===== config.mk =====
export PLATFORM = asap7
export DESIGN_NAME = half_inning_sequencer
export DESIGN_NICKNAME = d
export VERILOG_FILES = /design/src/rtl/baseball_pkg.sv /design/src/rtl/count_thermo.sv /design/src/rtl/half_inning_sequencer.sv
export SDC_FILE = /design/constraint.sdc
export NUM_CORES = 1
export LEC_CHECK = 0
export BUFFER_PORTS_ARGS = -buffer_cell BUFx2_ASAP7_75t_R
export CORE_ASPECT_RATIO = 0.5
export CORE_MARGIN = 1
export CORE_UTILIZATION = 44
export CORNER = TC
export DETAILED_ROUTE_END_ITERATION = 7
export HOLD_SLACK_MARGIN = 10.0
export PLACE_DENSITY = 0.75
export SYNTH_ARGS = -nofsm -noshare
export SYNTH_HDL_FRONTEND = slang
export SYNTH_SLANG_ARGS = --single-unit

===== constraint.sdc =====
# times in ps, capacitances in fF
create_clock -name clk -period 250 [get_ports clk]
set_input_delay 50 -clock clk [delete_from_list [all_inputs] [get_ports clk]]
set_output_delay 50 -clock clk [all_outputs]
set_load 2 [all_outputs]

===== src/rtl/baseball_pkg.sv =====
// Shared game-flow types and count limits for the half-inning sequencer.
package baseball_pkg;

    typedef enum logic [1:0] {
        HIS_PLAY        = 2'd0,
        HIS_WAIT_CHANGE = 2'd1,
        HIS_DONE        = 2'd2
    } his_state_t;

    localparam logic [1:0] MAX_BALLS     = 2'd3;
    localparam logic [1:0] MAX_STRIKES   = 2'd2;
    localparam logic [1:0] OUTS_PER_HALF = 2'd3;

    function automatic logic [1:0] sat_inc2(input logic [1:0] v);
        return (v == 2'b11) ? v : v + 2'd1;
    endfunction

endpackage


===== src/rtl/count_thermo.sv =====
// Registered saturating count-to-thermometer LED encoder (0 -> all off, >=WIDTH -> all on).
module count_thermo #(
    parameter int WIDTH = 3
) (
    input  logic             clk,
    input  logic             reset,
    input  logic [1:0]       count,
    output logic [WIDTH-1:0] led
);

    logic [WIDTH-1:0] thermo;

    always_comb begin
        thermo = '0;
        for (int i = 0; i < WIDTH; i++) begin
            if (32'(count) > i) thermo[i] = 1'b1;
        end
    end

    always_ff @(posedge clk or posedge reset) begin
        if (reset) led <= '0;
        else       led <= thermo;
    end

endmodule


===== src/rtl/half_inning_sequencer.sv =====
// Ball/strike/out game-flow FSM and inning register in front of the out-count LED block.
// Optional WAIT_CHANGE watchdog enabled by defining HIS_WATCHDOG_EN.
//
// state           | meaning
// HIS_PLAY        | accepting umpire buttons, one event per cycle
// HIS_WAIT_CHANGE | third out issued, waiting for change_pulse
// HIS_DONE        | final half complete, game_over held until reset
module half_inning_sequencer
    import baseball_pkg::*;
#(
    parameter int INNINGS     = 9,
    parameter int WDOG_CYCLES = 16
) (
    input  logic       clk,
    input  logic       reset,
    input  logic       strike_in,
    input  logic       ball_in,
    input  logic       foul_in,
    input  logic       out_in,
    input  logic       change_pulse,
    output logic       out_pulse,
    output logic       walk_pulse,
    output logic [2:0] ball_led,
    output logic [1:0] strike_led,
    output logic [3:0] inning,
    output logic       bottom_half,
    output logic       game_over
`ifdef HIS_WATCHDOG_EN
    ,
    output logic       wdog_err
`endif
);

    if (INNINGS < 1 || INNINGS > 15 || WDOG_CYCLES < 1) begin : g_bad_param
        $error("half_inning_sequencer: INNINGS must be 1..15 and WDOG_CYCLES >= 1");
    end

    localparam logic [3:0] LAST_INNING = 4'(INNINGS);

    his_state_t state, state_next;
    logic [1:0] balls, balls_next;
    logic [1:0] strikes, strikes_next;
    logic [1:0] outs, outs_next;
    logic [3:0] inning_next;
    logic       bottom_next;
    logic       out_next, walk_next;
    logic       do_out, advance;
    logic       wdog_fire;

`ifdef HIS_WATCHDOG_EN
    localparam int WDOG_W = $clog2(WDOG_CYCLES + 1);
    logic [WDOG_W-1:0] wdog_cnt;

    // Down-counter loaded on entry; terminal count with no change_pulse forces the advance.
    assign wdog_fire = (state == HIS_WAIT_CHANGE) && !change_pulse && (wdog_cnt == '0);

    always_ff @(posedge clk or posedge reset) begin
        if (reset) begin
            wdog_cnt <= '0;
            wdog_err <= 1'b0;
        end else begin
            if (state_next == HIS_WAIT_CHANGE && state != HIS_WAIT_CHANGE)
                wdog_cnt <= WDOG_W'(WDOG_CYCLES - 1);
            else if (state == HIS_WAIT_CHANGE && wdog_cnt != '0)
                wdog_cnt <= wdog_cnt - 1'b1;
            if (wdog_fire) wdog_err <= 1'b1;
        end
    end
`else
    assign wdog_fire = 1'b0;
`endif

    always_comb begin
        state_next   = state;
        balls_next   = balls;
        strikes_next = strikes;
        outs_next    = outs;
        inning_next  = inning;
        bottom_next  = bottom_half;
        out_next     = 1'b0;
        walk_next    = 1'b0;
        do_out       = 1'b0;
        advance      = 1'b0;

        case (state)
            HIS_PLAY: begin
                if (out_in || (strike_in && strikes == MAX_STRIKES)) begin
                    do_out = 1'b1;
                end else if (strike_in) begin
                    strikes_next = strikes + 2'd1;
                end else if (foul_in) begin
                    if (strikes < MAX_STRIKES) strikes_next = strikes + 2'd1;
                end else if (ball_in) begin
                    if (balls < MAX_BALLS) begin
                        balls_next = balls + 2'd1;
                    end else begin
                        walk_next    = 1'b1;
                        balls_next   = 2'd0;
                        strikes_next = 2'd0;
                    end
                end
            end
            HIS_WAIT_CHANGE: begin
                if (change_pulse || wdog_fire) advance = 1'b1;
            end
            HIS_DONE: begin
            end
            default: state_next = HIS_PLAY;
        endcase

        if (do_out) begin
            out_next     = 1'b1;
            balls_next   = 2'd0;
            strikes_next = 2'd0;
            outs_next    = sat_inc2(outs);
            if (outs_next == OUTS_PER_HALF) state_next = HIS_WAIT_CHANGE;
        end

        if (advance) begin
            outs_next    = 2'd0;
            balls_next   = 2'd0;
            strikes_next = 2'd0;
            state_next   = HIS_PLAY;
            if (!bottom_half) begin
                bottom_next = 1'b1;
            end else if (inning == LAST_INNING) begin
                // Final half: scoreboard freezes on the bottom of the last inning.
                state_next = HIS_DONE;
            end else begin
                bottom_next = 1'b0;
                inning_next = inning + 4'd1;
            end
        end
    end

    always_ff @(posedge clk or posedge reset) begin
        if (reset) begin
            state       <= HIS_PLAY;
            balls       <= 2'd0;
            strikes     <= 2'd0;
            outs        <= 2'd0;
            inning      <= 4'd1;
            bottom_half <= 1'b0;
            out_pulse   <= 1'b0;
            walk_pulse  <= 1'b0;
            game_over   <= 1'b0;
        end else begin
            state       <= state_next;
            balls       <= balls_next;
            strikes     <= strikes_next;
            outs        <= outs_next;
            inning      <= inning_next;
            bottom_half <= bottom_next;
            out_pulse   <= out_next;
            walk_pulse  <= walk_next;
            game_over   <= (state_next == HIS_DONE);
        end
    end

    count_thermo #(.WIDTH(3)) u_ball_thermo (
        .clk   (clk),
        .reset (reset),
        .count (balls_next),
        .led   (ball_led)
    );

    count_thermo #(.WIDTH(2)) u_strike_thermo (
        .clk   (clk),
        .reset (reset),
        .count (strikes_next),
        .led   (strike_led)
    );

endmodule


# Yosys cells after proc, flatten, opt, wreduce, memory -nomap -nowiden
# Index checks and enable logic that the tools add are counted.
dict set report classes {
  n_addsub 4
  mul 0
  n_div 0
  n_lt_le_gt_ge 7
  n_eq_ne 7
  shifts 0
  n_mux 44
  bitwise_logic 1
  reduce_logical 6
}
# cell count
set op_table {}
lappend op_table {{2-to-1 mux 2 bit} 26}
lappend op_table {{2-to-1 mux 1 bit} 18}
lappend op_table {{equality test 2 bit, second input constant} 5}
lappend op_table {{> comparator 2 x 1 -> 1 bit, second input constant} 4}
lappend op_table {{adder 2 x 1 -> 2 bit, second input constant} 3}
lappend op_table {{adder 4 x 1 -> 4 bit, second input constant} 1}
lappend op_table {{equality test 4 bit, second input constant} 1}
lappend op_table {{less-than comparator 2 bit, second input constant} 2}
lappend op_table {{AND reduction 3 bit} 1}
lappend op_table {{OR reduction 3 bit} 1}
lappend op_table {{equality test 2 x 1 -> 1 bit, second input constant} 1}
lappend op_table {{> comparator 2 bit, second input constant} 1}
lappend op_table {{zero test 2 bit} 1}
lappend op_table {{nonzero test 2 bit} 1}
lappend op_table {{logical AND 1 bit} 1}
lappend op_table {{logical OR 1 bit} 1}
lappend op_table {{NOT 1 bit} 1}
dict set report totals {
  reg_bits 21
  latch_bits 0
  mem_bits_rw 0
  mem_bits_ro 0
  inputBits 7
  n_memories 0
}

# Logic depth before layout (Yosys ltp)
# Gate-level depths: netlist (run 1).
dict set report depth {
  ltp_word 11
  depth_mapped 7
  depth_no_buf 6
}

# Hierarchy
# From an unflattened synthesis (run 1), not the netlist that was laid out.
dict set report unflattened {
  hier_cells 104
  hier_area_um2 15.149
}
# module instances cells_each area_each_um2 seq_area_each_um2
set modules_own_cells {}
lappend modules_own_cells {half_inning_sequencer 1 87 12.422 5.686}
lappend modules_own_cells {{count_thermo (u_ball_thermo)} 1 10 1.618 1.137}
lappend modules_own_cells {{count_thermo (u_strike_thermo)} 1 7 1.108 0.758}

# Worst setup path before layout (run 1)
# OpenSTA, ideal clock, no wires.
dict set report synth_path {
  path_kind {register to register}
  start {reg, netlist name game_over}
  end {reg inning[3]}
  setup_ps 27.8
  arrival_ps 232.1
  slack_ps -9.8
  path_stages_with_launch 7
  path_buffers 1
  synth_period_minus_slack_ps 259.8
  path_cell_list {DFFASRHQNx1 > INVx3 > OR3x1 > BUFx3 > OR4x1 > NOR2x1 > XNOR2x1}
}
# item line_no
set synth_rtl {}
lappend synth_rtl {{end signal, assigned} half_inning_sequencer.sv:152} ;# inning <= inning_next;
lappend synth_rtl {{end, declared} half_inning_sequencer.sv:25} ;# output logic [3:0] inning,

# Final worst setup path (run 1)
dict set report layout_path {
  start {reg u_ball_thermo.led[1]}
  end {out ball_led[1]}
}
# item line_no
set layout_rtl {}
lappend layout_rtl {{start, declared} count_thermo.sv:8} ;# output logic [WIDTH-1:0] led
lappend layout_rtl {{start signal, assigned} count_thermo.sv:22} ;# else led <= thermo;
lappend layout_rtl {{end, declared} half_inning_sequencer.sv:23} ;# output logic [2:0] ball_led,
# No word-level cell between the ends.

==> results of run 1 <==
==> layout make-up <==
| class | instances | area (um^2) | area share (%) |
|---|---|---|---|
| flip-flops and latches | 18 | 6.82 | 38.7 |
| multi-input cells | 50 | 5.44 | 30.9 |
| repair buffers | 29 | 2.26 | 12.8 |
| inverters | 24 | 1.09 | 6.21 |
| well taps | 28 | 0.816 | 4.64 |
| tie cells | 18 | 0.787 | 4.47 |
| clock buffers | 4 | 0.394 | 2.24 |
==> synthesized netlist by cell type (all sizes together) <==
cell type,count,area [um^2]
AND2,3,0.321
AND3,2,0.175
AND4,2,0.219
AO21,3,0.262
AO22,1,0.131
AO221,1,0.146
AO31,1,0.233
AO32,2,0.233
AOI21,4,0.467
BUF,8,0.714
DFFASRHQN,18,6.82
INV,24,1.09
NAND2,5,0.437
NAND3,1,0.160
NOR2,5,0.437
OA21,2,0.204
OA211,2,0.233
OAI21,2,0.233
OR2,4,0.437
OR3,4,0.350
OR4,4,0.423
TIEHI,1,0.0437
XNOR2,2,0.335
==> worst min-delay path, delay by kind of cell <==
| kind | cells | cell delay [ps] |
|---|---|---|
| buffers and inverters | 1 | 15 |
| AOI/OAI and AO/OA | 1 | 23 |
| and+or+nand+nor | 1 | 10 |
==> cells in the final DEF, fill, tap and decap left out, types with 2 or more instances in the layout <==
| cell | count |
|---|---|
| AND2x2 | 2 |
| AND3x1 | 2 |
| AO21x1 | 3 |
| AO32x1 | 2 |
| AOI21x1 | 4 |
| BUFx2 | 22 |
| BUFx3 | 10 |
| DFFASRHQNx1 | 18 |
| INVx1 | 22 |
| NAND2x1 | 5 |
| NOR2x1 | 5 |
| OA211x2 | 2 |
| OA21x2 | 2 |
| OAI21x1 | 2 |
| OR2x2 | 3 |
| OR3x1 | 4 |
| OR4x1 | 3 |
| TIEHIx1 | 18 |
==> final timing paths <==
check / end / slack [ps] / from
max: ball_led[1] / 10 / u_ball_thermo.led[1]$_DFF_PP0_
min: state[0]$_DFF_PP0_ / 33 / change_pulse
max reg2reg: inning[3]$_DFFE_PP0P_ / 17 / game_over$_DFF_PP0_
min reg2reg: inning[3]$_DFFE_PP0P_ / 58 / inning[3]$_DFFE_PP0P_
max in group asynchronous: inning[0]$_DFFE_PP1P_ / 147 / reset
min in group asynchronous: inning[1]$_DFFE_PP0P_ / 36 / reset
==> registers in the layout, summed over array words and instances, names as in the netlist <==
register / count
balls: 1
bottom_half: 1
game_over: 1
inning: 4
out_pulse: 1
outs: 2
state: 1
strikes: 2
u_ball_thermo.led: 3
u_strike_thermo.led: 1
walk_pulse: 1
==> through the flow <==
| step | hold slack [ps] | utilization [%] |
|---|---|---|
| floorplan | 57.1 | - |
| global placement | 58.8 | 56.2 |
| detailed placement | 59.8 | 56.2 |
| CTS | 32.2 | 58.1 |
| global route | 30.2 | 58.7 |
| finish | 33.1 | 58.7 |
==> where the power goes <==
group	switching [mW]	internal [mW]	total, mW
clock network	0.0268	0.0258	0.0526
logic	0.0877	0.0909	0.179
registers	0.0255	0.118	0.144
==> cells by family (layout without fill, tap and decap cells) <==
logic type      after synthesis  after routing  share of synthesized area, %
compound gates               18             18                          15.2
buf+inv                      32             57                          12.8
simple gates                 30             30                          21.0
xor+xnor                      2              2                          2.38
other cells                   1             18                         0.310
flops                        18             18                          48.3
==> timing repair <==
action | 4_1_cts | 5_1_grt
setup buffers | 2 | 2
endpoints found under the setup margin | 1 | 1
gates cloned | 0 | 0
==> routing by layer <==
| metal | vias to the layer above | GRT usage, % | part of all wire (%) |
|---|---|---|---|
| M1 | 381 | - | - |
| M2 | 499 | 10.4 | 37 |
| M3 | 45 | 9.91 | 47 |
| M4 | 11 | 2.46 | 10 |
| M5 | 0 | 1.88 | 4.5 |
| M6 | 0 | 0 | 0 |
| M7 | - | 0 | 0 |
==> results.md, run 1 <==
- Die ar.: 60.1 um^2
- Hold buffer count at cts: 0
- Clk sinks: 18
- Routed len/inst: 1.29 um
- CTS buffer count: 3
- DR WL M3: 104 um
- Clock Skew: 3.42 ps
- CP max stage delay: 73 ps
- Post-Place Worst Slack: 4.81 ps
- Final instance area: 17.6 um^2
- Starting Density: 47.0%
- Setup TNS: 0 ps
- Pre-Repair DR Iteration Count: 2
- Final HPWL DP: 168 um
- Die height: 6.01 um
- Mean Syn Cell Area: 0.140 um^2
- Buf/Inv on CP: 3
- Num rows: 14
- Placed inst area: 16.9 um^2
- Number of global-route vias before repair: 903
- RSZ-0062 raised after global routing: false
- CP required: 200 ps
- IO Port Bufs: 19
- CP Data Arrival Time: 190 ps
- Largest net degree at the start of global routing: 19
- Global route overflow: 0
- M4 WL: 23 um
- CTS tree: built
- Cell area after synthesis: 14.1 um^2
- Post-layout min period: 240 ps
- Largest delay contributor family on the critical path: flip-flops
- Tcrit/Tclk final: 95.8%
- Final setup viols: 0
- Routability cong.: 0.527
- CTS root buffer: BUFx2
- Worst slew pin tran: 155 ps
- Outcome: complete, no violations
- Final ANT Viol Nets: 0
- Synth warnings: 1
- Wire length on M2: 82 um
- Total power divided by cell area: 21,300 nW/um^2
- Flop and latch count out of synthesis: 18
- Layout cell share with drive strength beyond 1: 35.0%
- Final Hold Vio Count: 0
- Top fanout value on the critical path: 4
- Fillers: 176
- Core outline area: 30.0 um^2
- R2r worst-path depth: 6
- Crit Path Category: register to output port
- Drt via density: 5.47
- Nets@finish: 151
- Normalized max-slew margin: 51.7%
- First-pass GRT wire length: 385 um
- MaxCap Viol Count: 0
- Routed vias: 936
- Leak: 12.1 nW
- Endpoint class of the critical path: output port
- # DRC: 0
- Setup crit start kind: register
- Synth Instances: 101
- Crit-path cells: BUFx3 -> INVx1 -> BUFx2
- Synth-to-layout area growth: 24.8%
- CP Depth: 3
- Critical Path Slowest Stage Cell: DFFASRHQNx1
- Setup slack after layout: 10.4 ps
- IO Count: 20
- Total GRT Usage: 5.03%
- PostCTS Resize Cnt: 0
- Worst Hold Depth: 3
- Register area share after synthesis: 48.3%
- F_max: 4.17 GHz
- Antenna Cells: 0
- Worst skew pair latency: 45 ps
- Die X: 10.0 um
- Worst-path clk slew: 32 ps
- Min-Delay Path Class: input port to register
- Routed WL: 220 um
- Htree depth: 1
- Total power: 0.375 mW
- Post-Layout Cell Count: 171
- Clock tree buffer depth: 2
- Fin. max-slew vios: 0
- Peak supply drop: 0.00472 V
- Yosys cell types: 32
- Post-Place Cells: 163
- Starting DRC count in detailed routing: 26
Note: power is estimated with default switching activity, not from simulation.
==> inputs of run 2 (changes only) <==
PLACE_DENSITY = 0.73   (was 0.75)
clock period = 230 ps   (was 250 ps; I/O delays follow)
==> run 2 against run 1 <==
Against the previous run:
- worst hold slack got worse by 15 ps
- power increased by 10%
- clock skew increased by 0.055 ps
- first-iteration DRC count unchanged
- design area increased by 3.9%
- critical path depth increased by 3
- count of clock-buffer cells in the layout unchanged
- die area unchanged
- the run now ends with negative setup slack unresolved
- clock power increased by 8.6%
==> results.md, run 2 (synthesis gave the netlist of run 1 again) <==
- Outcome: finished with violations (was complete, no violations)
- Failing checks: negative setup slack
- Top Registers: inning x4, u_ball_thermo.led x3 (unchanged)
- Final setup viols: 2 (was 0)
- Tcrit/Tclk final: 102%
- IO Count: 20 (unchanged)
- Setup TNS: -5.98 ps (was 0 ps)
- Routed WL: 227 um (was 220 um)
- Setup crit start kind: register (unchanged)
- Max FFs per register: 4 (unchanged)
- Worst skew pair latency: 45 ps (about the same)
- Fin. max-slew vios: 0 (unchanged)
- CTS tree: built (unchanged)
- DR WL M3: 109 um (was 104 um)
- Crit Path Category: register to register (was register to output port)
- CTS root buffer: BUFx2 (unchanged)
- Core outline area: 30.0 um^2 (unchanged)
- Die X: 10.0 um (unchanged)
- Endpoint class of the critical path: register (was output port)
- Min-Delay Path Class: input port to asynchronous set/reset pin (was input port to register)
- Starting Density: 47.0% (unchanged)
- Routability cong.: 0.538 (was 0.527)
- Total power divided by cell area: 22,600 nW/um^2 (was 21,300 nW/um^2)
- # DRC: 0 (unchanged)
- Setup slack after layout: -4.86 ps (was 10.4 ps)
- Clock Skew: 3.48 ps (was 3.42 ps)
- Post-layout min period: 235 ps
- Top fanout value on the critical path: 3 (was 4)
- Num rows: 14 (unchanged)
- Peak supply drop: 0.00481 V (was 0.00472 V)
- Final ANT Viol Nets: 0 (unchanged)
- Htree depth: 1 (unchanged)
- Most common library cell in the layout ignoring fill and taps: BUFx2
- Final HPWL DP: 186 um (was 168 um)
- CTS buffer count: 3 (unchanged)
- Final Hold Vio Count: 0 (unchanged)
- MaxCap Viol Count: 0 (unchanged)
- Commonest non-fill, non-tap cells in the layout: BUFx2 (22), INVx1 (21), DFFASRHQNx1 (18), TIEHIx1 (18), BUFx3 (16) (was INVx1 (22), BUFx2 (22), DFFASRHQNx1 (18), TIEHIx1 (18), BUFx3 (10))
- F_max: 4.26 GHz
- Largest net degree at the start of global routing: 14 (was 19)
- Layout cell share with drive strength beyond 1: 38.7% (was 35.0%)
- RSZ-0062 raised after global routing: true (was false)
- Die ar.: 60.1 um^2 (unchanged)
- Routed vias: 974 (was 936)
- IO Port Bufs: 19 (unchanged)
- Nets@finish: 158 (was 151)
- Synth-to-layout area growth: 29.7% (was 24.8%)
- CP Data Arrival Time: 265 ps (was 190 ps)
- M4 WL: 18 um (was 23 um)
- Worst-path clk slew: 32 ps (about the same)
- Clock tree buffer depth: 2 (unchanged)
- Antenna Cells: 0 (unchanged)
- Leak: 13.4 nW (was 12.1 nW)
- First-pass GRT wire length: 395 um (was 385 um)
- Starting DRC count in detailed routing: 26 (unchanged)
- Clk sinks: 18 (unchanged)
- Routed len/inst: 1.28 um (was 1.29 um)
- Post-Place Worst Slack: -7.32 ps (was 4.81 ps)
- CP required: 260 ps (was 200 ps)
- Worst slew pin tran: 50.8 ps (was 155 ps)
- Number of global-route vias before repair: 971 (was 903)
- Pre-Repair DR Iteration Count: 3 (was 2)
- Drt via density: 5.47 (about the same)
- Total GRT Usage: 5.16% (was 5.03%)
- Largest register by flop count: inning (unchanged)
- Normalized max-slew margin: 84.1% (was 51.7%)
- Global route overflow: 0 (unchanged)
- Die height: 6.01 um (unchanged)
- Wire length on M2: 90 um (was 82 um)
run 2: final timing paths:
check                                            from                          endpoint  slack [ps]  cells past startpoint
min in group clk                         change_pulse                state[0]$_DFF_PP0_          30                      3
worst max register to register    game_over$_DFF_PP0_             inning[3]$_DFFE_PP0P_          -5                      6
worst max-delay path              game_over$_DFF_PP0_             inning[3]$_DFFE_PP0P_          -5                      6
max in group asynchronous                       reset  u_strike_thermo.led[0]$_DFF_PP0_         151                      4
worst min register to register  inning[3]$_DFFE_PP0P_             inning[3]$_DFFE_PP0P_          60                      1
worst min-delay path                            reset             inning[1]$_DFFE_PP0P_          18                      3
run 2: what timing repair did:
item,CTS,global route
pin swaps,1,5
endpoints found under the setup margin,3,6
setup buffers,2,3
hold buffers,1,0
endpoints found under the hold margin,5,0
gates resized for setup,1,2
run 2: metal layers:
layer	track usage [%]	share of wire [%]
M7	0	0
M6	0	0
M5	1.88	4.0
M4	2.05	7.9
M3	10.8	48
M2	10.4	40
run 2: per-stage QoR:
stage / instance area (um^2) / hold slack, ps / power (mW) / utilization (%) / cells
2_1_floorplan: 14.9 / 57.1 / 0.312 / - / 118
3_3_place_gp: 17.3 / 56.7 / 0.350 / 57.7 / 168
3_5_place_dp: 17.3 / 56.9 / 0.353 / 57.7 / 168
4_1_cts: 18.0 / 18.8 / 0.410 / 59.9 / 175
5_1_grt: 18.3 / 17.9 / 0.430 / 61.0 / 178
6_report: 18.3 / 18.0 / 0.414 / 61.0 / 178
run 2: power by group:
group	switching [mW]	internal, mW	leakage, nW
registers	0.0252	0.129	2.97
logic	0.0997	0.104	10.0
clock network	0.0291	0.0280	0.443
total	0.154	0.260	13.4
run 2: final cells by class:
class / count / area (um^2)
tap: 28 / 0.816
sequential: 18 / 6.82
tie: 18 / 0.787
clock buffer: 4 / 0.394
multi-input combinational: 50 / 5.44
timing repair buffer: 36 / 2.93
inverter: 24 / 1.11
fill: 166 / 11.7
run 2: worst max-delay path, stage by stage, from the launching register on:
cell and delay [ps]:
DFFASRHQNx1 66, BUFx3 26, INVx3 7, OR3x1 32, OR4x1 46, NOR2x1 19
XNOR2x1 23
==> inputs of run 3 (changes only) <==
TNS_END_PERCENT = 20   (was unset)
==> run 3 against run 2 <==
Against the previous run:
- the flow still finishes with violations (negative setup slack)
- clock power shrank 29%
- cell count shrank 1.1%
- critical path type unchanged
- via count up 0.72%
- worst hold slack improved by 15 ps
- first-iteration DRC count fell by 31%
- critical endpoint is now u_ball_thermo.led[2]$_DFF_PP0_
- non-clock buffer count shrank 1
- combinational power rose by 4%
- largest power group unchanged
- sequential power about the same
- count of clock-buffer cells in the layout shrank 1
- clock skew increased by 1.2 ps
==> results.md, run 3 (synthesis gave the netlist of run 1 again) <==
- Crit-path cells: BUFx3 -> NAND2x2 -> OR4x2 -> NAND2x1 -> AND4x2 -> AND2x4 (was BUFx3 -> INVx3 -> OR3x1 -> OR4x1 -> NOR2x1 -> XNOR2x1)
- CP Data Arrival Time: 272 ps (was 265 ps)
- Total GRT Usage: 5.12% (was 5.16%)
- Final Hold Vio Count: 0 (unchanged)
- Placed inst area: 17.3 um^2 (unchanged)
- Clock Skew: 4.64 ps (was 3.48 ps)
- Most common library cell in the layout ignoring fill and taps: INVx1 (was BUFx2)
- GRT M4 Usage: 2.32% (was 2.05%)
- Largest register by flop count: inning (unchanged)
- CTS tree: built (unchanged)
- # DRC: 0 (unchanged)
- CTS root buffer: BUFx2 (unchanged)
- Leak: 13.5 nW (was 13.4 nW)
- CTS buffer count: 3 (unchanged)
- Die height: 6.01 um (unchanged)
- Top Registers: inning x4, u_ball_thermo.led x3 (unchanged)
- Die ar.: 60.1 um^2 (unchanged)
- Setup slack after layout: -11.1 ps (was -4.86 ps)
- Top fanout value on the critical path: 4 (was 3)
- Grt M3 use: 9.63% (was 10.8%)
- Multi-input gate area: 5.50 um^2 (was 5.44 um^2)
- Clock tree buffer depth: 2 (unchanged)
- Critical Path Slowest Stage Cell: DFFASRHQNx1 (unchanged)
- Min-Delay Path Class: input port to register (was input port to asynchronous set/reset pin)
- Drt via density: 5.57 (was 5.47)
- Post-layout min period: 241 ps (was 235 ps)
- Die X: 10.0 um (unchanged)
- Post-Place Cells: 168 (unchanged)
- Worst-path clk slew: 31 ps (was 32 ps)
- Fillers: 165 (was 166)
- Tcrit/Tclk final: 105% (was 102%)
- Outcome: finished with violations (unchanged)
- M2 usage: 10.7% (was 10.4%)
- Core outline area: 30.0 um^2 (unchanged)
- Setup crit start kind: register (unchanged)
- Final Util: 60.7% (was 61.0%)
- Peak supply drop: 0.00466 V (was 0.00481 V)
- Final instance area: 18.2 um^2 (was 18.3 um^2)
- Antenna Cells: 0 (unchanged)
- CP max stage delay: 65 ps (was 66 ps)
- Worst skew pair latency: 45 ps (about the same)
- Fin. max-slew vios: 0 (unchanged)
- Final HPWL DP: 175 um (was 186 um)
- RSZ-0062 raised after global routing: true (unchanged)
- IO Count: 20 (unchanged)
- Nets@finish: 157 (was 158)
- Starting DRC count in detailed routing: 18 (was 26)
- MaxCap Viol Count: 0 (unchanged)
- Max FFs per register: 4 (unchanged)
- F_max: 4.15 GHz (was 4.26 GHz)
- Final setup viols: 4 (was 2)
- Pre-Repair DR Iteration Count: 4 (was 3)
- Routed len/inst: 1.29 um (was 1.28 um)
- Routed vias: 981 (was 974)
- Commonest non-fill, non-tap cells in the layout: INVx1 (21), BUFx2 (20), DFFASRHQNx1 (18), TIEHIx1 (18), BUFx3 (15) (was BUFx2 (22), INVx1 (21), DFFASRHQNx1 (18), TIEHIx1 (18), BUFx3 (16))
- Most Used Layer, Global Route: M2 (was M3)
- Buf/Inv on CP: 1 (was 2)
- Endpoint class of the critical path: register (unchanged)
- CP required: 261 ps (was 260 ps)
- Starting Density: 47.0% (unchanged)
- Crit Path Category: register to register (unchanged)
- Htree depth: 1 (unchanged)
- Total power divided by cell area: 22,300 nW/um^2 (was 22,600 nW/um^2)
- Num rows: 14 (unchanged)
- Worst slew pin tran: 158 ps (was 50.8 ps)
- Routed WL: 227 um (unchanged)
- Largest net degree at the start of global routing: 19 (was 14)
- Number of global-route vias before repair: 914 (was 971)
- IO Port Bufs: 19 (unchanged)
- Storage cell area: 6.82 um^2 (unchanged)
- Clk sinks: 18 (unchanged)
- Largest delay contributor family on the critical path: simple AND/OR/NAND/NOR gates (unchanged)
- Setup TNS: -26.2 ps (was -5.98 ps)
- Routability cong.: 0.547 (was 0.538)
- First-pass GRT wire length: 380 um (was 395 um)
- Hold buffer count at cts: 0 (was 1)
- Failing checks: negative setup slack (unchanged)
- Layout cell share with drive strength beyond 1: 38.5% (was 38.7%)
- Normalized max-slew margin: 50.6% (was 84.1%)
- Global route overflow: 0 (unchanged)
- Final ANT Viol Nets: 0 (unchanged)
- Post-Layout Cell Count: 176 (was 178)
- Synth-to-layout area growth: 29.1% (was 29.7%)
-- run 3: worst register-to-register path, delay by kind of cell, from the launching register on --
family	cells	stage delay, ps
buffers and inverters	1	25
flip-flops	1	65
AND/OR/NAND/NOR	5	139
-- run 3: area by class of cell --
class	count	area share [%]
repair buffers	35	16.2
flip-flops and latches	18	37.4
multi-input cells	50	30.2
clock buffers	3	1.20
inverters	24	6.16
well taps	28	4.48
tie cells	18	4.32
-- run 3: final timing paths --
check	from	cells after the start	endpoint	slack, ps
min in group asynchronous	reset	2	u_ball_thermo.led[2]$_DFF_PP0_	34
max in group asynchronous	reset	2	inning[0]$_DFFE_PP1P_	126
setup / recovery	game_over$_DFF_PP0_	6	u_ball_thermo.led[2]$_DFF_PP0_	-11
setup reg to reg	game_over$_DFF_PP0_	6	u_ball_thermo.led[2]$_DFF_PP0_	-11
hold / removal	change_pulse	4	strikes[1]$_DFF_PP0_	33
hold reg to reg	inning[3]$_DFFE_PP0P_	1	inning[3]$_DFFE_PP0P_	58
-- run 3: where the power goes --
group          switching, mW  internal, mW
combinational          0.102         0.109
clock                 0.0272        0.0136
sequential            0.0249         0.129
total                  0.154         0.252
-- run 3: routing by layer --
metal  wire [um]  share of wire (%)
M2            90                 40
M3           104                 46
M4            21                9.3
M5            11                4.8
M6             0                  0
M7             0                  0
-- run 3: what timing repair did --
action	in CTS	in global routing
pin swaps	1	7
gates resized for setup	3	5
setup endpoints to repair	2	8
setup buffers	2	3
-- run 3: per-stage QoR --
stage | hold slack [ps] | power (mW) | setup slack (ps)
finish | 32.6 | 0.406 | -11.1
global route | 30.8 | 0.422 | -17.4
CTS | 30.9 | 0.400 | -10.0
detailed placement | 58.9 | 0.354 | -10.0
global placement | 58.9 | 0.353 | -6.35
floorplan | 57.1 | 0.311 | -25.0
